===== src/rtl/div_pkg.sv =====
// Shared types and sizing helpers for the sequential restoring divider.
package div_pkg;

  typedef enum logic [1:0] {IDLE, BUSY, DONE} div_state_e;

  localparam int DIV_WIDTH_DEFAULT = 8;

  function automatic int cnt_width(input int w);
    return $clog2(w + 1);
  endfunction

endpackage


===== src/rtl/div_step.sv =====
// One combinational restoring-division step: shift in a dividend bit, trial-subtract, keep or restore.
module div_step
  import div_pkg::*;
#(
  parameter int WIDTH = DIV_WIDTH_DEFAULT
) (
  input  logic [WIDTH-1:0] rem_i,
  input  logic             bit_i,
  input  logic [WIDTH-1:0] divisor_i,
  output logic [WIDTH-1:0] rem_o,
  output logic             q_o
);

  logic [WIDTH:0] shifted;
  logic [WIDTH:0] diff;

  always_comb begin
    shifted = {rem_i, bit_i};
    diff    = shifted - {1'b0, divisor_i};
    // A set top bit already exceeds any WIDTH-bit divisor; otherwise diff's top bit is the borrow.
    q_o     = shifted[WIDTH] | ~diff[WIDTH];
    rem_o   = q_o ? diff[WIDTH-1:0] : shifted[WIDTH-1:0];
  end

endmodule


===== src/rtl/seq_divider.sv =====
// Multi-cycle unsigned restoring divider with valid/ready operand and result handshakes.
// Optional DIV_ZERO_FLAG_EN: zero divisor short-circuits to DONE and raises div_zero.
module seq_divider
  import div_pkg::*;
#(
  parameter int WIDTH = DIV_WIDTH_DEFAULT
) (
  input  logic             clk,
  input  logic             rst_n,
  input  logic             in_valid,
  output logic             in_ready,
  input  logic [WIDTH-1:0] dividend,
  input  logic [WIDTH-1:0] divisor,
  output logic             out_valid,
  input  logic             out_ready,
  output logic [WIDTH-1:0] quotient,
  output logic [WIDTH-1:0] remainder,
  output logic             div_zero
);

  localparam int CW = cnt_width(WIDTH);

  div_state_e       state_q, state_d;
  logic [CW-1:0]    cnt_q, cnt_d;
  logic [WIDTH-1:0] acc_q, acc_d;   // dividend bits shift out the top, quotient bits shift in the bottom
  logic [WIDTH-1:0] rem_q, rem_d;
  logic [WIDTH-1:0] dsr_q, dsr_d;
  logic             in_ready_q, in_ready_d;
  logic             out_valid_q, out_valid_d;
  logic [WIDTH-1:0] step_rem;
  logic             step_q;
`ifdef DIV_ZERO_FLAG_EN
  logic             dz_q, dz_d;
`endif

  div_step #(.WIDTH(WIDTH)) u_step (
    .rem_i     (rem_q),
    .bit_i     (acc_q[WIDTH-1]),
    .divisor_i (dsr_q),
    .rem_o     (step_rem),
    .q_o       (step_q)
  );

  always_comb begin
    state_d     = state_q;
    cnt_d       = cnt_q;
    acc_d       = acc_q;
    rem_d       = rem_q;
    dsr_d       = dsr_q;
    in_ready_d  = in_ready_q;
    out_valid_d = out_valid_q;
`ifdef DIV_ZERO_FLAG_EN
    dz_d        = dz_q;
`endif
    case (state_q)
      IDLE: begin
        if (in_valid && in_ready_q) begin
          state_d    = BUSY;
          cnt_d      = CW'(WIDTH);
          acc_d      = dividend;
          rem_d      = '0;
          dsr_d      = divisor;
          in_ready_d = 1'b0;
`ifdef DIV_ZERO_FLAG_EN
          dz_d       = 1'b0;
          if (divisor == '0) begin
            state_d     = DONE;
            cnt_d       = '0;
            acc_d       = '1;
            rem_d       = dividend;
            dz_d        = 1'b1;
            out_valid_d = 1'b1;
          end
`endif
        end
      end
      BUSY: begin
        acc_d = {acc_q[WIDTH-2:0], step_q};
        rem_d = step_rem;
        cnt_d = cnt_q - CW'(1);
        if (cnt_q == CW'(1)) begin
          state_d     = DONE;
          out_valid_d = 1'b1;
        end
      end
      DONE: begin
        if (out_ready) begin
          state_d     = IDLE;
          in_ready_d  = 1'b1;
          out_valid_d = 1'b0;
        end
      end
      default: begin
        state_d     = IDLE;
        in_ready_d  = 1'b1;
        out_valid_d = 1'b0;
      end
    endcase
  end

  always_ff @(posedge clk or negedge rst_n) begin
    if (!rst_n) begin
      state_q     <= IDLE;
      cnt_q       <= '0;
      acc_q       <= '0;
      rem_q       <= '0;
      dsr_q       <= '0;
      in_ready_q  <= 1'b1;
      out_valid_q <= 1'b0;
`ifdef DIV_ZERO_FLAG_EN
      dz_q        <= 1'b0;
`endif
    end else begin
      state_q     <= state_d;
      cnt_q       <= cnt_d;
      acc_q       <= acc_d;
      rem_q       <= rem_d;
      dsr_q       <= dsr_d;
      in_ready_q  <= in_ready_d;
      out_valid_q <= out_valid_d;
`ifdef DIV_ZERO_FLAG_EN
      dz_q        <= dz_d;
`endif
    end
  end

  assign in_ready  = in_ready_q;
  assign out_valid = out_valid_q;
  assign quotient  = acc_q;
  assign remainder = rem_q;
`ifdef DIV_ZERO_FLAG_EN
  assign div_zero  = dz_q;
`else
  assign div_zero  = 1'b0;
`endif

endmodule


===== config.mk =====
export PLATFORM = asap7
export DESIGN_NAME = seq_divider
export DESIGN_NICKNAME = d
export VERILOG_FILES = /design/src/rtl/div_pkg.sv /design/src/rtl/div_step.sv /design/src/rtl/seq_divider.sv
export SDC_FILE = /design/constraint.sdc
export NUM_CORES = 1
export LEC_CHECK = 0
export ABC_CLOCK_PERIOD_IN_PS = 490
export BUFFER_PORTS_ARGS = -buffer_cell BUFx2_ASAP7_75t_R
export CORE_ASPECT_RATIO = 0.6
export CORE_MARGIN = 1
export CORE_UTILIZATION = 42
export CORNER = WC
export DETAILED_ROUTE_END_ITERATION = 16
export PLACE_DENSITY = 0.67
export SLEW_MARGIN = 40
export SYNTH_ARGS = -nofsm -noshare
export SYNTH_HDL_FRONTEND = slang
export SYNTH_SLANG_ARGS = --single-unit

===== constraint.sdc =====
# times in ps, capacitances in fF
create_clock -name clk -period 490 [get_ports clk]
set_input_delay 98 -clock clk [delete_from_list [all_inputs] [get_ports clk]]
set_output_delay 98 -clock clk [all_outputs]
set_load 5 [all_outputs]

## Yosys cells after proc, flatten, opt, wreduce, memory -nomap -nowiden

Index checks and enable logic that the tools add are counted.

| cells by class | value |
|---|---|
| add/subtract/negate cells | 2 |
| eq/ne operators | 6 |
| muxes and demuxes | 17 |
| bitwise logic cells | 4 |
| reduce and logical (&&, ||, !) cells | 8 |

Operators with widths:

| kind | count |
|---|---|
| case mux 8 bit (2 select lines) | 2 |
| 2-to-1 mux 8 bit | 3 |
| AND reduction 3 bit | 3 |
| subtractor 9 x 8 -> 9 bit | 1 |
| case mux 4 bit (2 select lines) | 1 |
| 2-to-1 mux 2 bit | 3 |
| != test 2 bit (second input constant) | 3 |
| case mux 1 bit (3 select lines) | 2 |
| case mux 2 bit (3 select lines) | 1 |
| == test 4 x 1 -> 1 bit (second input constant) | 1 |
| 2-to-1 mux 1 bit | 4 |
| 2-to-1 mux 4 bit | 1 |
| AND reduction 2 bit | 2 |
| subtractor 4 x 1 -> 4 bit (second input constant) | 1 |
| NOT 1 bit | 3 |
| == test 2 x 1 -> 1 bit (second input constant) | 1 |
| == test 2 bit (second input constant) | 1 |
| logical NOT 2 bit | 1 |
| nonzero test 2 bit | 1 |
| logical AND 1 bit | 1 |
| bitwise OR 1 bit | 1 |

| storage, ports and cells | value |
|---|---|
| register bits after elaboration | 32 |
| input port bits | 20 |
| output and inout port bits | 19 |
| word-level logic and storage cells | 44 |

## Depth between registers and ports, before layout

Gate-level depths: netlist (run 1).

| depth | value |
|---|---|
| depth in word-level cells | 5 |
| depth in mapped cells | 11 |
| depth with buffers taken out | 8 |

## Cells and area by module

From an unflattened synthesis (run 1), not the netlist that was laid out.

| unflattened totals | value |
|---|---|
| cell total of the unflattened synthesis | 252 |
| area, all modules | 33.461 um2 |

Modules (own cells, without submodules):

| module | times used | cells each | area an instance (um2) | sequential area each (um2) |
|---|---|---|---|---|
| seq_divider | 1 | 166 | 23.503 | 12.131 |
| div_step | 1 | 86 | 9.958 | 0.000 |

## Worst setup path after synthesis (run 1)

OpenSTA, ideal clock, no wires.

| timing path | value |
|---|---|
| kind | flip-flop to flip-flop |
| from | reg dsr_q[0] |
| to | reg rem_q[4] (netlist: remainder[4]) |
| library setup time | 33.0 ps |
| arrival time | 506.4 ps |
| required time | 457.0 ps |
| setup slack | -49.4 ps |
| cell stages (with the launch flop) | 12 |
| path buffers | 3 |
| clock period less this slack | 539.4 ps |
| cells stage by stage | DFFASRHQNx1 -> INVx1 -> AND2x2 -> FAx1 -> MAJx2 -> OA211x2 -> BUFx6f -> NOR3x2 -> BUFx12f -> OR3x1 -> AO32x1 -> BUFx3 |

| on the way | value |
|---|---|
| cells in the longest elaborated chain, start to end | 5 |

RTL lines:

| element | line | source |
|---|---|---|
| start, declared | seq_divider.sv:27 | `logic [WIDTH-1:0] dsr_q, dsr_d;` |
| start signal, assigned | seq_divider.sv:118 | `dsr_q <= dsr_d;` |
| subtractor 9 x 8 -> 9 bit (*) | div_step.sv:19 | `diff = shifted - {1'b0, divisor_i};` |
| NOT 1 bit | div_step.sv:21 | `q_o = shifted[WIDTH] \| ~diff[WIDTH];` |
| bitwise OR 1 bit | div_step.sv:21 |  |
| 2-to-1 mux 8 bit (*) | div_step.sv:22 | `rem_o = q_o ? diff[WIDTH-1:0] : shifted[WIDTH-1:0];` |
| case mux 8 bit (2 select lines) (*) | seq_divider.sv:55 | `case (state_q)` |
| end signal, assigned | seq_divider.sv:117 | `rem_q <= rem_d;` |
| end, declared | seq_divider.sv:26 | `logic [WIDTH-1:0] rem_q, rem_d;` |

Mark *: on every way between the ends. The rest lies on a longest branch, timed or not.
A chain may end at the register's enable or synchronous reset.

## Worst setup path after layout (run 1)

| timing path | value |
|---|---|
| from | reg dsr_q[0] |
| to | reg rem_q[5] (netlist: remainder[5]) |

The elaborated chain is that of the path after synthesis.

==> results of run 1 <==
[worst paths after layout]
check / to / cells after the start
hold / removal: dsr_q[6]$_DFFE_PN0P_ / 1
setup reg to reg: remainder[5]$_DFFE_PN0P_ / 8
setup / recovery: remainder[5]$_DFFE_PN0P_ / 8
min in group clk: dsr_q[5]$_DFFE_PN0P_ / 2
hold reg to reg: out_valid$_DFFE_PN0P_ / 2
max in group asynchronous: dsr_q[1]$_DFFE_PN0P_ / 2
[through the flow]
step | utilization [%] | std cells | setup WS, ps
after floorplan | - | 258 | -23.14
after global placement | 50.46 | 341 | 20.38
after detailed placement | 50.46 | 341 | 11.66
after CTS | 51.61 | 349 | 7.620
after global routing | 51.61 | 349 | -4.035
final | 51.61 | 349 | 9.558
[placed cells by master (no fill, tap or decap), types with 8 or more instances in the layout]
cell type / synthesis / routed
INVx1: 30 / 29
NAND2x1: 12 / 12
OAI21x1: 8 / 8
TIEHIx1: 1 / 32
NOR2x1: 9 / 9
BUFx2: 14 / 60
AO32x1: 9 / 9
DFFASRHQNx1: 32 / 32
AO21x1: 20 / 20
OR3x1: 9 / 9
[kinds of logic after synthesis]
logic type,count (synthesis),synth area share (%)
simple gates,54,16.00
xor+xnor,10,5.149
flops,32,38.25
compound gates,68,26.80
fa+ha+maj,3,1.471
other cells,2,0.2759
buf+inv,58,12.05
[area by class of cell]
class / instances / area, µm² / area share [%]
Clock buffer: 8 / 0.8311 / 2.223
Inverter: 35 / 1.618 / 4.329
Multi-Input combinational cell: 135 / 15.73 / 42.08
Sequential cell: 32 / 12.13 / 32.45
Tap cell: 48 / 1.400 / 3.744
Tie cell: 33 / 1.443 / 3.861
Timing Repair Buffer: 58 / 4.228 / 11.31
[synthesized netlist by cell type (all sizes together) (2+ instances only)]
library cell	instances	area [µm²]
AO222	7	1.225
XNOR2	8	1.312
AO32	9	1.050
AOI21	3	0.3499
INV	35	1.604
AND2	6	0.5249
AND3	7	0.6124
MAJ	2	0.2624
DFFASRHQN	32	12.13
NOR2	9	0.7873
BUF	23	2.216
AO31	2	0.4666
NAND2	12	1.050
AO21	20	1.750
OA211	5	0.5832
XOR2	2	0.3208
OA21	5	0.5103
OR2	4	0.3499
OR3	9	0.7873
OAI21	8	0.9331
OA31	3	0.6561
AND4	4	0.4082
[per-layer routing]
| metal | vias up | track usage [%] | share of wire [%] |
|---|---|---|---|
| M3 | 166 | 11.46 | 41 |
| M1 | 883 | - | - |
| M6 | 0 | 0 | 0 |
| M2 | 1348 | 18.20 | 44 |
| M4 | 23 | 2.857 | 12 |
| M7 | - | 0 | 0 |
| M5 | 0 | 2.021 | 3.3 |
[critical path: stages (launching register included)]
cell         delay, ps
DFFASRHQNx1        102
INVx2               22
AND2x4              30
FAx1                33
MAJx2               54
OA211x2             67
NOR3x2              57
AO32x1              50
AO211x2             35
[sequential cells by signal (all words and copies together), names as in the netlist]
name / count
cnt_q: 4
in_ready: 1
remainder: 8
dsr_q: 8
out_valid: 1
quotient: 8
state_q: 2
[power groups by stage]
| stage | Clock (mW) | Combinational, mW | Sequential [mW] |
|---|---|---|---|
| floorplan | 0 | 0.290 | 0.122 |
| global placement | 0 | 0.313 | 0.125 |
| detailed placement | 0 | 0.314 | 0.125 |
| CTS | 0.0437 | 0.315 | 0.124 |
| global route | 0.0460 | 0.330 | 0.126 |
| finish | 0.0433 | 0.316 | 0.124 |
==> flow_summary.json, run 1 <==
{
  "status": "finished clean",
  "final_nets": 321,
  "tns_ps": 0,
  "min_path_type": "input port to asynchronous set/reset pin",
  "crit_start": "dsr_q[0]$_DFFE_PN0P_",
  "worstSetupEndpointType": "register",
  "core_um2": 72.43,
  "cts_setup_buffers": 0,
  "drive_gt1_share_pct": 39.20,
  "wl_m4_um": 75,
  "yosysWarnings": 1,
  "reg2reg_slack_ps": 10,
  "skew_ps": 3.974,
  "synth_cells": 227,
  "wl_per_cell_um": 1.842,
  "synth_seq_cells": 32,
  "cellLeakagePower_nw": 344.1,
  "ys_types": 39,
  "drc": 0,
  "routed_wl_um": 643,
  "worst_slew_pin_slew_ps": 166.2,
  "ant_nets": 0,
  "crit_path_start_kind": "register",
  "cts_resized": 0,
  "holdWs_ps": 37.73,
  "numCtsBuffers": 5,
  "post-route-period-util_pct": 98.05,
  "p_seq_share_pct": 25.6,
  "hpwl_um": 501.5,
  "finalSetupViolations": 0,
  "internal_power_mw": 0.2678,
  "dpl-instance-area_um2": 36.55,
  "swShare_pct": 44.47,
  "async_reset_ff_share_pct": 100.0,
  "r2r-start": "dsr_q[0]$_DFFE_PN0P_",
  "cts.clk_slew.worst_paths_ps": 31,
  "drt-initial-drc-count": 82,
  "cap_violations": 0,
  "design_area_um2": 37.38,
  "clock_sinks": 32,
  "clk_latency_ps": 78,
  "grt_max_degree": 21,
  "gr-total-overflow": 0,
  "ios": 39,
  "critPathKind": "register to register",
  "p_clk_share_pct": 9.0,
  "place.gp.congestion": 0.5205,
  "wl_m3_um": 266,
  "via_per_inst": 6.934,
  "comb_power_share_pct": 65.4,
  "rsz0062_at_grt": "yes",
  "p_per_area_mw_per_mm2": 12920,
  "yosysSeqAreaShare_pct": 38.25,
  "finalHoldViolations": 0,
  "critPathMaxFanout": 13,
  "finalPower_mw": 0.4830,
  "initial_core_util_pct": 43.78,
  "die_x_um": 13.22,
  "cts_tree": "done",
  "io_buffers": 37,
  "worst-endpoint-required_ps": 540,
  "cp.arrival_ps": 531,
  "num_vias": 2420,
  "maxSlewViolCount": 0,
  "rows": 24,
  "clk_path_buf_depth": 2,
  "cts-root-buf": "BUFx4",
  "syn_area_um2": 31.71,
  "dieArea_um2": 115.4,
  "max-slew-margin-rel_pct": 48.07,
  "num-fill-cells": 397,
  "m2Wirelength_um": 280,
  "drtPass1Iterations": 2,
  "holdBufCountCts": 0,
  "fmax_mhz": 2081,
  "ctsHtreeMaxLevel": 2,
  "period_needed_ps": 480.4,
  "diodes": 0,
  "synth-main-ff-cell": "DFFASRHQNx1",
  "peakVddDrop_mv": 5.280,
  "p_sw_mw": 0.2148,
  "grt_pass1_vias": 2090,
  "grt_util_all_layers_pct": 7.003,
  "grt_pass1_wl_mm": 1.030,
  "fp.dieH_um": 8.730,
  "syn_avg_cell_area_um2": 0.1397,
  "syn_to_final_growth_pct": 17.88
}
(Power assumes the default switching activity.)
==> run 2, diff against run 1 <==
Settings changed: ABC_CLOCK_PERIOD_IN_PS 490 to 615, CELL_PAD_IN_SITES_DETAIL_PLACEMENT from default to 0, CELL_PAD_IN_SITES_GLOBAL_PLACEMENT from default to 1, PLACE_DENSITY 0.67 to 0.77.
Clock period 490 ps to 615 ps, I/O delays scaled along.
==> flow_summary.json, run 2 (synthesis gave the netlist of run 1 again) <==
{
  "status": "finished clean",
  "reg2reg_depth": 8,
  "numCtsBuffers": 5,
  "mostFrequentLayoutCell": "BUFx2",
  "cp_num_cells": 8,
  "tns_ps": 0,
  "initial_core_util_pct": 43.78,
  "maxSlewViolCount": 0,
  "reg2reg_slack_ps": 68,
  "syn_to_final_growth_pct": 13.98,
  "cp_slowest_cell": "DFFASRHQNx1",
  "wl_per_cell_um": 1.819,
  "r2r_end": "remainder[5]$_DFFE_PN0P_",
  "crit_start": "dsr_q[0]$_DFFE_PN0P_",
  "max_stage_delay_ps": 117,
  "worst-endpoint-required_ps": 665,
  "fmax_mhz": 1828,
  "dieArea_um2": 115.4,
  "crit_path_start_kind": "register",
  "cts-root-buf": "BUFx4",
  "cp.arrival_ps": 596,
  "cts_tree": "done",
  "crit_end": "remainder[5]$_DFFE_PN0P_",
  "drt-initial-drc-count": 55,
  "gr-total-overflow": 0,
  "num_vias": 2241,
  "hpwl_um": 450,
  "drtPass1Iterations": 2,
  "cts_setup_buffers": 0,
  "clk_latency_ps": 79,
  "core_um2": 72.43,
  "cts_resized": 0,
  "grt_util_all_layers_pct": 6.701,
  "r2r-start": "dsr_q[0]$_DFFE_PN0P_",
  "final_nets": 304,
  "cts.clk_slew.worst_paths_ps": 31,
  "routed_wl_um": 604,
  "critPathMaxFanout": 13,
  "holdWs_ps": 61.24,
  "min_path_type": "input port to asynchronous set/reset pin",
  "finalPower_mw": 0.3717,
  "diodes": 0,
  "skew_ps": 5.468,
  "ant_nets": 0,
  "post-route-period-util_pct": 88.93,
  "drive_gt1_share_pct": 35.21,
  "cap_violations": 0,
  "path_buf_inv": 1,
  "grt_pass1_vias": 1977,
  "place.gp.congestion": 0.5130,
  "cp_top_family": "compound AO/OA/AOI/OAI gates",
  "worst_slew_pin_slew_ps": 156.0,
  "rsz0062_at_grt": "no",
  "clock_sinks": 32,
  "ctsHtreeMaxLevel": 2,
  "clk_path_buf_depth": 2,
  "finalSetupViolations": 0,
  "max-slew-margin-rel_pct": 51.26,
  "grt_pass1_wl_um": 963,
  "io_buffers": 37,
  "path_cells": "INVx1 -> AND2x2 -> FAx1 -> MAJx2 -> OA211x2 -> NOR3x2 -> AO32x1 -> AO211x2",
  "die_x_um": 13.22,
  "ios": 39,
  "final_cell_mix": "BUFx2 (39), DFFASRHQNx1 (32), TIEHIx1 (32)",
  "period_needed_ps": 546.9,
  "p_per_area_mw_per_mm2": 10280,
  "fp.dieH_um": 8.730,
  "rows": 24,
  "grt_max_degree": 33,
  "peakVddDrop_mv": 4.585,
  "via_per_inst": 6.750,
  "finalHoldViolations": 0,
  "drc": 0,
  "worstSetupEndpointType": "register",
  "cellLeakagePower_nw": 326.2,
  "holdBufCountCts": 0,
  "critPathKind": "register to register"
}
run 2: how the worst min path moves through the flow:
stage,startpoint,end,slack (ps)
after floorplan,rst_n,in_ready$_DFFE_PN1P_,80
after detailed placement,out_valid$_DFFE_PN0P_,out_valid$_DFFE_PN0P_,104
after global routing,rst_n,state_q[0]$_DFFE_PN0P_,62
after CTS,rst_n,dsr_q[4]$_DFFE_PN0P_,62
after global placement,out_valid$_DFFE_PN0P_,out_valid$_DFFE_PN0P_,101
final,rst_n,remainder[6]$_DFFE_PN0P_,61
run 2: cell type report:
class | count | area [µm²]
inverter | 35 | 1.604
clock buffer | 7 | 0.7873
sequential | 32 | 12.13
clock inverter | 1 | 0.07290
timing repair buffer | 41 | 3.033
fill | 403 | 36.29
multi-input combinational | 135 | 15.67
tap | 48 | 1.400
tie | 33 | 1.443
run 2: worst reg2reg max path: stages (launching register included):
cell,delay (ps)
DFFASRHQNx1,117
INVx1,44
AND2x2,43
FAx1,38
MAJx2,62
OA211x2,69
NOR3x2,59
AO32x1,51
AO211x2,34
run 2: metal layers:
layer	global-route usage, %	share of wire [%]	up-vias	routed length (µm)
M1	-	-	850	-
M2	16.46	46	1246	278
M3	11.24	42	123	251
M4	3.299	9.4	22	57
M5	2.057	2.6	0	16
M6	0	0	0	0
M7	0	0	-	0
run 2: stage by stage:
stage	instances	util, %	worst slack [ps]	area (µm²)
global placement	322	48.45	79.92	35.09
detailed placement	324	48.71	74.69	35.28
floorplan	258	-	75.59	33.07
global route	332	49.90	50.33	36.14
CTS	332	49.90	67.85	36.14
finish	332	49.90	68.10	36.14
run 2: power by group:
group	total (mW)	switching, mW	internal (mW)
sequential	0.106	0.0270	0.0786
clock	0.0354	0.0169	0.0185
combinational	0.231	0.122	0.108
